`config.mk`:
```
export PLATFORM = asap7
export DESIGN_NAME = poly_mau_ctrl
export DESIGN_NICKNAME = d
export VERILOG_FILES = /design/src/rtl/poly_mau_ctrl_pkg.sv /design/src/rtl/poly_mau_ctrl_wb.sv /design/src/rtl/poly_mau_ctrl.sv
export SDC_FILE = /design/constraint.sdc
export NUM_CORES = 1
export LEC_CHECK = 0
export ABC_AREA = 1
export ABC_CLOCK_PERIOD_IN_PS = 310
export BUFFER_PORTS_ARGS = -buffer_cell BUFx2_ASAP7_75t_R
export CORE_UTILIZATION = 25
export CORNER = BC
export CTS_CLUSTER_DIAMETER = 5
export DETAILED_ROUTE_END_ITERATION = 8
export PLACE_DENSITY = 0.58
export SETUP_SLACK_MARGIN = 5.0
export SLEW_MARGIN = 30
export SYNTH_ARGS = -nofsm -noshare
export SYNTH_HDL_FRONTEND = slang
export SYNTH_SLANG_ARGS = --single-unit
```
`constraint.sdc`:
```
# times in ps, capacitances in fF
create_clock -name clk -period 310 [get_ports clk]
set_input_delay 62 -clock clk [delete_from_list [all_inputs] [get_ports clk]]
set_output_delay 62 -clock clk [all_outputs]
set_load 0.5 [all_outputs]
```
`src/rtl/poly_mau_ctrl_pkg.sv`:
```
// Shared definitions for the MAU operand sequencer: FSM encodings, ALU mode codes
// and the default drain watchdog limit.
package poly_mau_ctrl_pkg;

    typedef enum logic [1:0] {
        ST_IDLE  = 2'd0,
        ST_ISSUE = 2'd1,
        ST_DRAIN = 2'd2,
        ST_DONE  = 2'd3
    } state_t;

    localparam logic [3:0] ALU_PADD = 4'd0;
    localparam logic [3:0] ALU_PSUB = 4'd1;
    localparam logic [3:0] ALU_PMUL = 4'd2;
    localparam logic [3:0] ALU_PMAC = 4'd3;

    localparam int TO_CYC_DEFAULT = 64;

    // Results are only accepted while a command is in flight.
    function automatic logic is_capture_state(input state_t s);
        return (s == ST_ISSUE) || (s == ST_DRAIN);
    endfunction

endpackage

```
`src/rtl/poly_mau_ctrl_wb.sv`:
```
// Result write-back: counts MAU results, forms destination addresses and
// registers the write strobe, address and data for the destination RAM.
module poly_mau_ctrl_wb
    import poly_mau_ctrl_pkg::*;
#(
    parameter int AW = 8,
    parameter int DW = 24
) (
    input  logic          clk,
    input  logic          rst,
    input  logic          clear,
    input  logic          capture_en,
    input  logic          mau_valid,
    input  logic [DW-1:0] mau_o0,
    input  logic [AW-1:0] dst,
    output logic [AW:0]   rc,
    output logic          wr_en,
    output logic [AW-1:0] wr_addr,
    output logic [DW-1:0] wr_data
);

    logic [AW:0]   rc_reg;
    logic          wr_en_reg;
    logic [AW-1:0] wr_addr_reg;
    logic [DW-1:0] wr_data_reg;
    logic          capture;

    assign capture = capture_en && mau_valid;

    always_ff @(posedge clk) begin
        if (rst) begin
            rc_reg      <= '0;
            wr_en_reg   <= 1'b0;
            wr_addr_reg <= '0;
            wr_data_reg <= '0;
        end else begin
            wr_en_reg <= capture;
            if (clear) begin
                rc_reg <= '0;
            end else if (capture) begin
                rc_reg      <= rc_reg + 1'b1;
                // Address wraps modulo the RAM depth.
                wr_addr_reg <= dst + rc_reg[AW-1:0];
                wr_data_reg <= mau_o0;
            end
        end
    end

    assign rc      = rc_reg;
    assign wr_en   = wr_en_reg;
    assign wr_addr = wr_addr_reg;
    assign wr_data = wr_data_reg;

endmodule

```
`src/rtl/poly_mau_ctrl.sv`:
```
// Command-driven operand sequencer and result collector for the polynomial MAU.
// Optional drain watchdog enabled by defining POLY_MAU_CTRL_TIMEOUT_EN.
module poly_mau_ctrl
    import poly_mau_ctrl_pkg::*;
#(
    parameter int AW     = 8,
    parameter int DW     = 24,
    parameter int TO_CYC = TO_CYC_DEFAULT
) (
    input  logic          clk,
    input  logic          rst,
    input  logic          cmd_valid,
    output logic          cmd_ready,
    input  logic [3:0]    cmd_alu_mode,
    input  logic [AW:0]   cmd_len,
    input  logic [AW-1:0] cmd_src_a,
    input  logic [AW-1:0] cmd_src_b,
    input  logic [AW-1:0] cmd_dst,
    output logic          rd_en,
    output logic [AW-1:0] rd_addr_a,
    output logic [AW-1:0] rd_addr_b,
    input  logic [DW-1:0] rd_data_a,
    input  logic [DW-1:0] rd_data_b,
    output logic          mau_enable,
    output logic [3:0]    mau_alu_mode,
    output logic [DW-1:0] mau_a,
    output logic [DW-1:0] mau_b,
    input  logic          mau_valid,
    input  logic [DW-1:0] mau_o0,
    output logic          wr_en,
    output logic [AW-1:0] wr_addr,
    output logic [DW-1:0] wr_data,
    output logic          busy,
    output logic          done,
    output logic          err
);

    localparam logic [AW:0] LEN_ONE = (AW+1)'(1);

    state_t        state_reg, state_next;
    logic [AW:0]   ic_reg;
    logic [AW:0]   len_reg;
    logic [AW-1:0] src_a_reg, src_b_reg, dst_reg;
    logic [3:0]    mode_reg;
    logic          mau_enable_reg;
    logic [AW:0]   rc;
    logic [AW:0]   last_idx;
    logic          accept;
    logic          timeout_hit;

    assign accept    = cmd_valid && (state_reg == ST_IDLE);
    assign last_idx  = len_reg - LEN_ONE;
    assign cmd_ready = (state_reg == ST_IDLE);
    assign busy      = (state_reg != ST_IDLE);
    assign done      = (state_reg == ST_DONE);
    assign rd_en     = (state_reg == ST_ISSUE);
    assign rd_addr_a = src_a_reg + ic_reg[AW-1:0];
    assign rd_addr_b = src_b_reg + ic_reg[AW-1:0];

    // RAM read latency is one cycle, so a one-cycle delayed strobe lines up
    // with the data passed straight through to the MAU.
    assign mau_enable   = mau_enable_reg;
    assign mau_alu_mode = mode_reg;
    assign mau_a        = rd_data_a;
    assign mau_b        = rd_data_b;

    always_ff @(posedge clk) begin
        if (rst) begin
            state_reg <= ST_IDLE;
        end else begin
            state_reg <= state_next;
        end
    end

    always_comb begin
        state_next = state_reg;
        unique case (state_reg)
            ST_IDLE: begin
                if (accept) begin
                    state_next = (cmd_len == '0) ? ST_DONE : ST_ISSUE;
                end
            end
            ST_ISSUE: begin
                if (ic_reg == last_idx) begin
                    state_next = ST_DRAIN;
                end
            end
            ST_DRAIN: begin
                if (mau_valid && (rc == last_idx)) begin
                    state_next = ST_DONE;
                end else if (timeout_hit) begin
                    state_next = ST_IDLE;
                end
            end
            ST_DONE: begin
                state_next = ST_IDLE;
            end
            default: begin
                state_next = ST_IDLE;
            end
        endcase
    end

    always_ff @(posedge clk) begin
        if (rst) begin
            ic_reg         <= '0;
            len_reg        <= '0;
            src_a_reg      <= '0;
            src_b_reg      <= '0;
            dst_reg        <= '0;
            mode_reg       <= '0;
            mau_enable_reg <= 1'b0;
        end else begin
            mau_enable_reg <= rd_en;
            if (accept) begin
                ic_reg    <= '0;
                len_reg   <= cmd_len;
                src_a_reg <= cmd_src_a;
                src_b_reg <= cmd_src_b;
                dst_reg   <= cmd_dst;
                mode_reg  <= cmd_alu_mode;
            end else if (state_reg == ST_ISSUE) begin
                ic_reg <= ic_reg + LEN_ONE;
            end
        end
    end

    poly_mau_ctrl_wb #(
        .AW(AW),
        .DW(DW)
    ) u_wb (
        .clk        (clk),
        .rst        (rst),
        .clear      (accept),
        .capture_en (is_capture_state(state_reg)),
        .mau_valid  (mau_valid),
        .mau_o0     (mau_o0),
        .dst        (dst_reg),
        .rc         (rc),
        .wr_en      (wr_en),
        .wr_addr    (wr_addr),
        .wr_data    (wr_data)
    );

`ifdef POLY_MAU_CTRL_TIMEOUT_EN
    localparam int TO_W = $clog2(TO_CYC + 1);

    logic [TO_W-1:0] to_cnt_reg;
    logic            err_reg;

    // Counter sits at zero outside DRAIN, so entering DRAIN starts a fresh window.
    assign timeout_hit = (state_reg == ST_DRAIN) && !mau_valid
                         && (to_cnt_reg == TO_W'(TO_CYC - 1));

    always_ff @(posedge clk) begin
        if (rst) begin
            to_cnt_reg <= '0;
            err_reg    <= 1'b0;
        end else begin
            err_reg <= timeout_hit;
            if ((state_reg != ST_DRAIN) || mau_valid) begin
                to_cnt_reg <= '0;
            end else begin
                to_cnt_reg <= to_cnt_reg + 1'b1;
            end
        end
    end

    assign err = err_reg;
`else
    assign timeout_hit = 1'b0;
    assign err         = 1'b0;
`endif

endmodule
```
==> flow_metrics.env, run 1 <==
export IMPL_ys_async_sr_fraction_pct=0
export IMPL_grt_overflow=0
export IMPL_path_delay_family="adder cells"
export IMPL_fill_cells=1457
export IMPL_clock_path_buffers=2
export IMPL_ctsHoldBuffers=0
export IMPL_path_buf_inv=4
export IMPL_crit_start="ic_reg[0]$_SDFFE_PP0P_"
export IMPL_synth_xor_area_share_pct=5.633
export IMPL_end_kind="primary output"
export IMPL_swShare_pct=37.73
export IMPL_syn2layout_area_growth_pct=15.24
export IMPL_fin_nets=840
export IMPL_combinationalPowerShare_pct=48.7
export IMPL_cp_required_ps=248
export IMPL_synth_area_um2=77.13
export IMPL_synthAdderAreaFrac_pct=3.970
export IMPL_synth_nets=757
export IMPL_dr_total_vias=5219
export IMPL_antenna_cells=0
export IMPL_synth_simple_gate_area_share_pct=15.48
export IMPL_min_period_ps=376.9
export IMPL_wl_per_cell_um=1.902
export IMPL_drt_wl_total_um=1607
export IMPL_fin_crit_sh_pct=121.6
export IMPL_whs_ps=20.83
export IMPL_violations="setup timing"
export IMPL_dpl_hpwl_um=1264
export IMPL_dieArea_um2=382.8
export IMPL_synth_seq_cells=91
export IMPL_clockRootBuffer="BUFx4"
export IMPL_crit_arrival_ps=315
export IMPL_slowest_delay_ps=45
export IMPL_initial_core_util_pct=25.51
export IMPL_ys_seq_area_share_pct=34.40
export IMPL_internal_power_uw=1287
export IMPL_ys_flop_type="DFFHQNx1"
export IMPL_place_congestion=0.5469
export IMPL_p_seq_share_pct=35.5
export IMPL_timing_worst_setup_path_type="register to primary output"
export IMPL_skew_ps=5.550
export IMPL_min_from="cmd_src_a[5]"
export IMPL_syn_avg_cell_area_um2=0.1226
export IMPL_clock_sinks=91
export IMPL_grt_max_degree=41
export IMPL_startpoint_type="register"
export IMPL_ir_drop_mv=5.613
export IMPL_hold_path_class="input port to register"
export IMPL_p_sw_uw=780.0
export IMPL_core_area_um2=302.3
export IMPL_cap_violations=0
export IMPL_max_slew_margin_pct=67.50
export IMPL_r2r_cells=13
export IMPL_ctsHtreeMaxLevel=3
export IMPL_cp_common_cell="FAx1"
export IMPL_drive_gt1_share_pct=47.56
export IMPL_io_pins=220
export IMPL_clock_fmax_ghz=2.654
export IMPL_cp_endpoint="rd_addr_b[7]"
export IMPL_p_clk_share_pct=15.8
export IMPL_synth_warnings=1
export IMPL_status="finished, violations left"
export IMPL_crit_fanout=3
export IMPL_place_ws_ps=-10.78
export IMPL_powerDensity_nw_per_um2=23260
export IMPL_rows=64
export IMPL_grtUsageTotal_pct=5.168
export IMPL_grt_setup_unrepaired="true"
export IMPL_crit_chain="INVx2, NAND2x1, OA21x2, OAI22x1, FAx1, INVx1, FAx1, INVx1, FAx1, FAx1, XOR2x2, XOR2x2, BUFx3"
export IMPL_drt_iter0_markers=31
export IMPL_timing_hold_violations_final=0
export IMPL_rrSetupSlack_ps=24
export IMPL_synth_cell_types=33
export IMPL_numCtsBuffers=9
export IMPL_finalWorstSetupSlack_ps=-66.85
export IMPL_synth_comb_area_leader="compound AO/OA/AOI/OAI gates"
export IMPL_via_per_inst=6.176
export IMPL_largest_reg_flops=24
export IMPL_synth_cells=629
export IMPL_route_detailed_drc=0
export IMPL_report_final_slew_viol_count=0
export IMPL_regToRegStartpoint="u_wb.rc[0]$_SDFFE_PP0P_"
export IMPL_clk_latency_ps=52
export IMPL_tightest_slew_ps=104.0
export IMPL_cpMaxStageDelayCell="DFFHQNx1"
export IMPL_dr_pass1_iters=3
export IMPL_setup_viol=6
export IMPL_grt_pass1_vias=5122
export IMPL_path_clk_slew_ps=28
export IMPL_io_buffers=122
export IMPL_synth_compound_area_share_pct=26.86
export IMPL_final_antenna_net_count=0
export IMPL_die_x_um=19.56
export IMPL_path_depth=13
export IMPL_die_height_um=19.56
export IMPL_leakage_uw=0.05653
export IMPL_grt_pass1_wl_um=2538
export IMPL_r2r_end="u_wb.wr_addr[7]$_SDFFE_PP0P_"
export IMPL_cts_tree="built"
-- cell usage after synthesis (2+ instances only) --
master | count | area (um^2)
NOR3x1 | 7 | 1.123
INVx1 | 97 | 4.243
XOR2x2 | 25 | 4.010
NOR2x2 | 3 | 0.4374
BUFx4f | 2 | 0.2333
AO22x1 | 3 | 0.3937
AOI21x1 | 28 | 3.266
BUFx6f | 2 | 0.2916
DFFHQNx1 | 91 | 26.54
FAx1 | 15 | 3.062
OA21x2 | 122 | 12.45
OAI22x1 | 3 | 0.4374
BUFx2 | 72 | 5.249
NAND2x2 | 3 | 0.4374
BUFx3 | 3 | 0.2624
AO21x1 | 9 | 0.7873
AND2x2 | 9 | 0.7873
NOR2x1 | 37 | 3.237
AND3x1 | 13 | 1.137
INVx2 | 2 | 0.1166
NAND3x1 | 4 | 0.6415
OAI21x1 | 24 | 2.799
OR4x1 | 3 | 0.3062
NAND2x1 | 39 | 3.412
OA211x2 | 5 | 0.5832
-- cell type report --
type	count	area (um^2)	area share [%]
multi-input combinational	358	40.07	45.08
timing repair buffer	151	11.58	13.02
clock buffer	10	1.356	1.526
sequential	91	26.54	29.86
tie	1	0.04374	0.04921
tap	128	3.732	4.199
clock inverter	6	1.123	1.263
inverter	100	4.447	5.003
-- cell families (layout without fill, tap and decap cells) --
family | Yosys count | count (layout)
AOI/OAI and AO/OA | 194 | 194
buffers and inverters | 179 | 267
and+or+nand+nor | 122 | 122
DFF | 91 | 91
xor gates and xnor gates | 27 | 27
adders and majority gates | 15 | 15
other | 1 | 1
-- cells in the final DEF (no fill, tap or decap), drive strengths merged --
cell type,synthesis,final
XOR2,25,25
OR2,1,1
AO21,9,9
XNOR2,2,2
AOI21,28,28
AND4,1,1
NAND2,42,42
AND3,14,14
OA21,122,122
CKINVDC,0,2
NOR2,40,40
FA,15,15
NOR3,7,7
OR4,3,3
AO22,3,3
AND5,1,1
OAI22,3,3
DFFHQN,91,91
INV,100,104
TIELO,1,1
AND2,9,9
NAND3,4,4
BUF,79,161
OA211,5,5
OAI21,24,24
-- stage by stage --
step | std cells | util, % | TNS (ps) | cell area, um^2 | power (uW)
2_1_floorplan | 629 | - | -13.63 | 77.13 | 1559
3_3_place_gp | 828 | 28.52 | -22.17 | 86.23 | 1766
3_5_place_dp | 828 | 28.52 | -21.06 | 86.23 | 1766
4_1_cts | 844 | 29.37 | -270.3 | 88.79 | 2085
5_1_grt | 845 | 29.40 | -346.6 | 88.88 | 2150
6_report | 845 | 29.40 | -246.1 | 88.88 | 2067
-- routing by layer --
| layer | routed length (um) | global-route usage [%] | vias up |
|---|---|---|---|
| M3 | 767 | 10.33 | 210 |
| M2 | 614 | 10.71 | 2743 |
| M4 | 129 | 2.333 | 153 |
| M1 | - | - | 2085 |
| M6 | 3 | 0.2300 | 0 |
| M5 | 92 | 1.747 | 28 |
| M7 | 0 | 0 | - |
-- power by group through the flow --
stage	logic (uW)	clock network, uW	registers [uW]
after floorplan	821	0	737
after global placement	1010	0	754
after detailed placement	1010	0	754
after CTS	1020	332	734
after global routing	1060	346	741
final	1010	327	733
-- timing repair --
action | CTS | global route
gates resized for setup | 6 | 0
setup buffers | 0 | 1
pin swaps | 1 | 1
endpoints found under the setup margin | 8 | 8
-- how the worst min path moves through the flow --
stage	endpoint	slack, ps	depth (start not counted)
detailed placement	u_wb.wr_addr[3]$_SDFFE_PP0P_	37	1
CTS	src_a_reg[5]$_SDFFE_PP0P_	19	2
finish	src_a_reg[5]$_SDFFE_PP0P_	21	2
global route	src_b_reg[1]$_SDFFE_PP0P_	18	2
floorplan	u_wb.wr_addr[3]$_SDFFE_PP0P_	35	1
global placement	u_wb.wr_addr[3]$_SDFFE_PP0P_	36	1
Power figures use the tool's default switching activity.
==> run 2, diff against run 1 <==
--- a/config.mk
+++ b/config.mk
@@ -5,7 +5,6 @@
 export SDC_FILE = /design/constraint.sdc
 export NUM_CORES = 1
 export LEC_CHECK = 0
-export ABC_AREA = 1
 export ABC_CLOCK_PERIOD_IN_PS = 310
 export BUFFER_PORTS_ARGS = -buffer_cell BUFx2_ASAP7_75t_R
 export CORE_UTILIZATION = 25
==> run 2 against run 1 <==
  * The run still ends with setup timing unresolved
  * Hold slack gained 8.1 ps
  * Non-clock buffer count shrank 3
  * Clock skew shrank 1.6 ps
  * Core utilization is essentially flat
  * Area after synthesis shrank 6.7%
  * Synthesized cell count shrank 11%
  * Largest cell class unchanged
  * First-iteration DRC count grew to 3.6 times the previous value
  * Setup slack lost 9.4 ps
  * Clock power is essentially flat
  * Critical endpoint unchanged
  * Highest routed layer unchanged
  * Global-route usage grew 0.23 points
  * Combinational power shrank 63%
  * Count of clock-buffer cells in the layout grew 2
  * Critical path type unchanged
==> flow_metrics.env, run 2 <==
export IMPL_status="finished, violations left"
export IMPL_violations="setup timing"
export IMPL_drt_iter0_markers=111
export IMPL_cp_required_ps=248
export IMPL_max_slew_margin_pct=51.17
export IMPL_ctsHtreeMaxLevel=3
export IMPL_grt_overflow=0
export IMPL_drive_gt1_share_pct=48.75
export IMPL_path_clk_slew_ps=23
export IMPL_dieArea_um2=359.6
export IMPL_fin_nets=765
export IMPL_grtUsageTotal_pct=5.399
export IMPL_synth_warnings=1
export IMPL_io_pins=220
export IMPL_syn2layout_area_growth_pct=15.67
export IMPL_multi_input_area_um2=35.50
export IMPL_clock_path_buffers=2
export IMPL_ir_drop_mv=3.670
export IMPL_clock_sinks=91
export IMPL_die_x_um=18.96
export IMPL_timing_worst_setup_path_type="register to primary output"
export IMPL_power_uw=1240
export IMPL_largest_reg_flops=24
export IMPL_wl_per_cell_um=2.099
export IMPL_leakage_uw=0.05345
export IMPL_synth_most_common_cell="DFFHQNx1"
export IMPL_rows=62
export IMPL_core_area_um2=282.9
export IMPL_path_delay_family="adder cells"
export IMPL_drt_wl_total_um=1608
export IMPL_grt_pass1_vias=4496
export IMPL_synth_area_leaders="DFFHQNx1 37%, OA211x2 12%, BUFx2 8.0%, XNOR2x2 6.7%, AO21x1 6.2%"
export IMPL_path_buf_inv=4
export IMPL_setup_viol=7
export IMPL_crit_chain="OR2x2, MAJx2, MAJx2, INVx2, FAx1, INVx1, FAx1, INVx1, FAx1, FAx1, XNOR2x2, XNOR2x2, BUFx3"
export IMPL_numCtsBuffers=9
export IMPL_tightest_slew_ps=156.3
export IMPL_cp_common_cell="FAx1"
export IMPL_synth_largest_area_cell="DFFHQNx1"
export IMPL_place_congestion=0.5334
export IMPL_ys_flop_type="DFFHQNx1"
export IMPL_end_kind="primary output"
export IMPL_synth_nets=690
export IMPL_ys_async_sr_fraction_pct=0
export IMPL_cpMaxStageDelayCell="DFFHQNx1"
export IMPL_startpoint_type="register"
export IMPL_synth_seq_cells=91
export IMPL_hold_path_class="input port to register"
export IMPL_mostFrequentLayoutCells="116 x BUFx2, 91 x DFFHQNx1, 81 x INVx1, 71 x OA211x2, 51 x AO21x1"
export IMPL_regArea_um2=26.54
export IMPL_final_common_cell="BUFx2"
export IMPL_route_detailed_drc=0
export IMPL_synth_cells=562
export IMPL_crit_fanout=3
export IMPL_place_ws_ps=-26.64
export IMPL_clock_fmax_ghz=2.589
export IMPL_ys_seq_area_share_pct=36.89
export IMPL_drt_m2_wl_um=707
export IMPL_fin_crit_sh_pct=124.6
export IMPL_dr_wl_m4_um=146
export IMPL_timing_hold_violations_final=0
export IMPL_die_height_um=18.96
export IMPL_wl_m3_um=692
export IMPL_ctsHoldBuffers=0
export IMPL_synth_common_cells="91 x DFFHQNx1, 83 x INVx1, 79 x BUFx2"
export IMPL_io_buffers=122
export IMPL_initial_core_util_pct=25.43
export IMPL_via_per_inst=6.491
export IMPL_finalWorstSetupSlack_ps=-76.24
export IMPL_grt_max_degree=63
export IMPL_cts_tree="built"
export IMPL_fin_util_pct=29.41
export IMPL_grt_setup_unrepaired="true"
export IMPL_clockRootBuffer="BUFx4"
export IMPL_report_final_slew_viol_count=0
export IMPL_cap_violations=0
export IMPL_antenna_cells=0
export IMPL_synth_cell_types=33
export IMPL_fill_cells=1280
export IMPL_dr_total_vias=4972
export IMPL_syn_avg_cell_area_um2=0.1280
export IMPL_dpl_hpwl_um=1179
export IMPL_dr_pass1_iters=2
export IMPL_synth_top_area_share_pct=36.89
export IMPL_skew_ps=3.988
export IMPL_min_period_ps=386.2
export IMPL_grt_pass1_wl_um=2469
export IMPL_powerDensity_nw_per_um2=14910
export IMPL_clk_latency_ps=50
export IMPL_final_antenna_net_count=0
export IMPL_slowest_delay_ps=43
export IMPL_crit_arrival_ps=324
export IMPL_synth_area_um2=71.94
run 2: changes by cell type after synthesis, sizes merged, moves of 17 or more:
cell	previous run	this run
INV	100	83
AOI21	28	2
AO21	9	51
XNOR2	2	33
NOR2	40	5
OA211	5	71
OA21	122	3
OAI21	24	3
run 2: path summary, 6_finish.rpt:
kind	start	endpoint	slack (ps)	cells past startpoint
worst max-delay path	ic_reg[0]$_SDFFE_PP0P_	rd_addr_b[7]	-76	13
worst min-delay path	rst	state_reg[1]$_SDFFE_PP0P_	29	3
worst max register to register	dst_reg[0]$_SDFFE_PP0P_	u_wb.wr_addr[7]$_SDFFE_PP0P_	23	13
worst min register to register	u_wb.rc[5]$_SDFFE_PP0P_	u_wb.rc[5]$_SDFFE_PP0P_	51	2
run 2: kinds of logic after synthesis:
logic type,after synthesis,share of synthesized area (%)
AOI/OAI and AO/OA,133,19.82
buffers and inverters,167,13.78
and+or+nand+nor,105,14.23
adders and majority gates,21,5.351
DFF,91,36.89
xor gates and xnor gates,44,9.870
other,1,0.06080
run 2: metal layers:
metal	part of all wire (%)	track usage [%]	vias up
M7	0	0	-
M2	44	13.13	2651
M6	0.19	0.2430	0
M1	-	-	1916
M4	9.1	2.370	132
M5	3.7	1.392	26
M3	43	9.513	247
run 2: final cells by class:
type / count / area share, %
clock inverters: 4 / 0.9988
flip-flops and latches: 91 / 31.89
repair buffers: 148 / 13.60
multi-input cells: 303 / 42.67
well taps: 124 / 4.346
clock buffers: 12 / 2.050
inverters: 83 / 4.398
tie cells: 1 / 0.05257
run 2: report_power, final:
part	internal [uW]	leakage (uW)	switching [uW]
Sequential	508	0.0148	32.1
Clock	153	0.00179	174
Combinational	215	0.0369	158
run 2: worst reg2reg max path: cells and delay by family, from the launching register on:
family                   cells  stage delay [ps]
flip-flops                   1               47
AND/OR/NAND/NOR              1               25
XOR/XNOR                     2               50
AO/OA/AOI/OAI                1               18
buffers and inverters        3               34
adder cells (fa/ha/maj)      6              109
run 2: metrics by stage:
step	instance area [um^2]	setup TNS (ps)	cells	hold WS, ps
after floorplan	71.98	-26.76	562	48.28
after global placement	80.32	-52.79	747	50.22
final	83.21	-308.7	766	28.95
after global routing	83.21	-407.7	766	25.25
after CTS	83.21	-335.7	766	27.23
after detailed placement	80.32	-52.94	747	50.85
run 2: repair_timing:
action | 4_1_cts | 5_1_grt
pin swaps | 0 | 0
setup buffers | 3 | 0
gates resized for setup | 6 | 0
endpoints found under the setup margin | 8 | 8
==> run 3, diff against run 2 <==
--- a/config.mk
+++ b/config.mk
@@ -12,6 +12,7 @@
 export CTS_CLUSTER_DIAMETER = 5
 export DETAILED_ROUTE_END_ITERATION = 8
 export PLACE_DENSITY = 0.58
+export RECOVER_POWER = 100
 export SETUP_SLACK_MARGIN = 5.0
 export SLEW_MARGIN = 30
 export SYNTH_ARGS = -nofsm -noshare
==> run 3 against run 2 <==
  * The flow still finishes with violations (setup timing)
  * Register-to-register slack is essentially flat
  * Hold slack better by 0.72 ps
  * Sequential cell count unchanged
  * Setup slack worse by 0.51 ps
  * Via count fell by 0.60%
  * Combinational power hardly changed
==> flow_metrics.env, run 3 (same netlist as run 2, synthesis figures left out) <==
export IMPL_dr_wl_m4_um=142
export IMPL_mostFrequentLayoutCells="122 x BUFx2, 91 x DFFHQNx1, 82 x INVx1, 71 x OA211x2, 51 x AO21x1"
export IMPL_grtUsageTotal_pct=5.399
export IMPL_skew_ps=4.406
export IMPL_wl_per_cell_um=2.095
export IMPL_ctsHoldBuffers=0
export IMPL_dr_pass1_iters=3
export IMPL_wl_m3_um=690
export IMPL_clock_sinks=91
export IMPL_grt_pass1_vias=4496
export IMPL_report_final_slew_viol_count=0
export IMPL_power_uw=1238
export IMPL_final_antenna_net_count=0
export IMPL_io_pins=220
export IMPL_grt_setup_unrepaired="true"
export IMPL_crit_fanout=3
export IMPL_finalWorstSetupSlack_ps=-76.76
export IMPL_status="finished, violations left"
export IMPL_cap_violations=0
export IMPL_clock_fmax_ghz=2.586
export IMPL_largest_reg_flops=24
export IMPL_ctsHtreeMaxLevel=3
export IMPL_cp_required_ps=248
export IMPL_drive_gt1_share_pct=48.44
export IMPL_fill_cells=1283
export IMPL_min_period_ps=386.8
export IMPL_drt_iter0_markers=138
export IMPL_die_height_um=18.96
export IMPL_ir_drop_mv=3.591
export IMPL_clk_latency_ps=50
export IMPL_fin_crit_sh_pct=124.8
export IMPL_fin_nets=765
export IMPL_die_x_um=18.96
export IMPL_initial_core_util_pct=25.43
export IMPL_syn2layout_area_growth_pct=15.20
export IMPL_grt_max_degree=63
export IMPL_drt_wl_total_um=1605
export IMPL_r2r_cells=13
export IMPL_grt_overflow=0
export IMPL_path_clk_slew_ps=23
export IMPL_crit_arrival_ps=325
export IMPL_route_detailed_drc=0
export IMPL_final_common_cell="BUFx2"
export IMPL_antenna_cells=0
export IMPL_rows=62
export IMPL_numCtsBuffers=9
export IMPL_powerDensity_nw_per_um2=14940
export IMPL_cts_tree="built"
export IMPL_rrSetupSlack_ps=22
export IMPL_startpoint_type="register"
export IMPL_io_buffers=122
export IMPL_grt_pass1_wl_um=2469
export IMPL_hold_path_class="input port to register"
export IMPL_clockRootBuffer="BUFx4"
export IMPL_setup_viol=7
export IMPL_via_per_inst=6.452
export IMPL_drt_m2_wl_um=709
export IMPL_end_kind="primary output"
export IMPL_clock_path_buffers=2
export IMPL_dieArea_um2=359.6
export IMPL_place_congestion=0.5334
export IMPL_timing_worst_setup_path_type="register to primary output"
export IMPL_timing_hold_violations_final=0
export IMPL_fin_util_pct=29.29
export IMPL_core_area_um2=282.9
export IMPL_cp_endpoint="rd_addr_a[7]"
export IMPL_max_slew_margin_pct=34.73
export IMPL_tightest_slew_ps=208.8
export IMPL_dpl_hpwl_um=1179
export IMPL_regToRegStartpoint="dst_reg[0]$_SDFFE_PP0P_"
export IMPL_dr_total_vias=4942
export IMPL_leakage_uw=0.05310
export IMPL_crit_start="ic_reg[0]$_SDFFE_PP0P_"
export IMPL_r2r_end="u_wb.wr_addr[7]$_SDFFE_PP0P_"
export IMPL_violations="setup timing"
-- run 3: cell count changes in the layout (fill, tap and decap cells not counted) --
cell / change
BUFx3: -5
BUFx6f: -1
INVx2: -1
INVx1: +1
AND5x1: +1
BUFx2: +6
AND5x2: -1
-- run 3: report_power, final --
| group | switching (uW) | total, uW | internal, uW |
|---|---|---|---|
| registers | 31.6 | 540 | 508 |
| logic | 158 | 372 | 214 |
| clock network | 174 | 327 | 153 |
| total | 363 | 1240 | 875 |
-- run 3: worst min path at each step --
stage	start	to	slack, ps	cells after the start
floorplan	u_wb.rc[5]$_SDFFE_PP0P_	u_wb.rc[5]$_SDFFE_PP0P_	48	2
global placement	u_wb.rc[5]$_SDFFE_PP0P_	u_wb.rc[5]$_SDFFE_PP0P_	50	2
detailed placement	u_wb.rc[5]$_SDFFE_PP0P_	u_wb.rc[5]$_SDFFE_PP0P_	51	2
CTS	rst	state_reg[1]$_SDFFE_PP0P_	27	3
global route	mau_o0[17]	u_wb.wr_data[17]$_SDFFE_PP0P_	25	2
finish	mau_o0[23]	u_wb.wr_data[23]$_SDFFE_PP0P_	30	2
-- run 3: routing by layer --
metal / global-route usage [%] / vias up / part of all wire, %
M5: 1.392 / 26 / 3.7
M4: 2.370 / 135 / 8.8
M3: 9.513 / 231 / 43
M7: 0 / - / 0
M2: 13.13 / 2635 / 44
M6: 0.2430 / 0 / 0.19
M1: - / 1915 / -
-- run 3: area by class of cell --
type,instances,area (um^2),area share [%]
tie cells,1,0.04374,0.05278
well taps,124,3.616,4.363
clock inverters,4,0.8311,1.003
flip-flops and latches,91,26.54,32.02
clock buffers,12,1.706,2.058
inverters,83,3.645,4.398
repair buffers,148,11.17,13.48
multi-input cells,303,35.33,42.63
-- run 3: what timing repair did --
action	4_1_cts	5_1_grt
endpoints found under the setup margin	8	8
setup buffers	3	0
resized for setup	6	0
-- run 3: metrics by stage --
step                      setup slack (ps)  std cells  hold WS (ps)  cell area, um^2  TNS, ps
after floorplan                     -13.40        562         48.28            71.98   -26.76
after global placement              -26.69        747         50.22            80.32   -52.79
after detailed placement            -26.64        747         50.85            80.32   -52.94
after CTS                           -79.78        766         27.23            83.21   -335.7
after global routing                -91.17        766         25.25            82.87   -417.2
final                               -76.76        766         29.67            82.87   -313.5
-- run 3: worst max-delay path, cell delays in order, from the launching register on --
cell and delay [ps]:
DFFHQNx1 43, OR2x2 22, MAJx2 20, MAJx2 19
INVx1 9, FAx1 13, INVx1 14, FAx1 14
INVx1 14, FAx1 20, FAx1 23, XNOR2x2 26
XNOR2x2 24, BUFx3 12
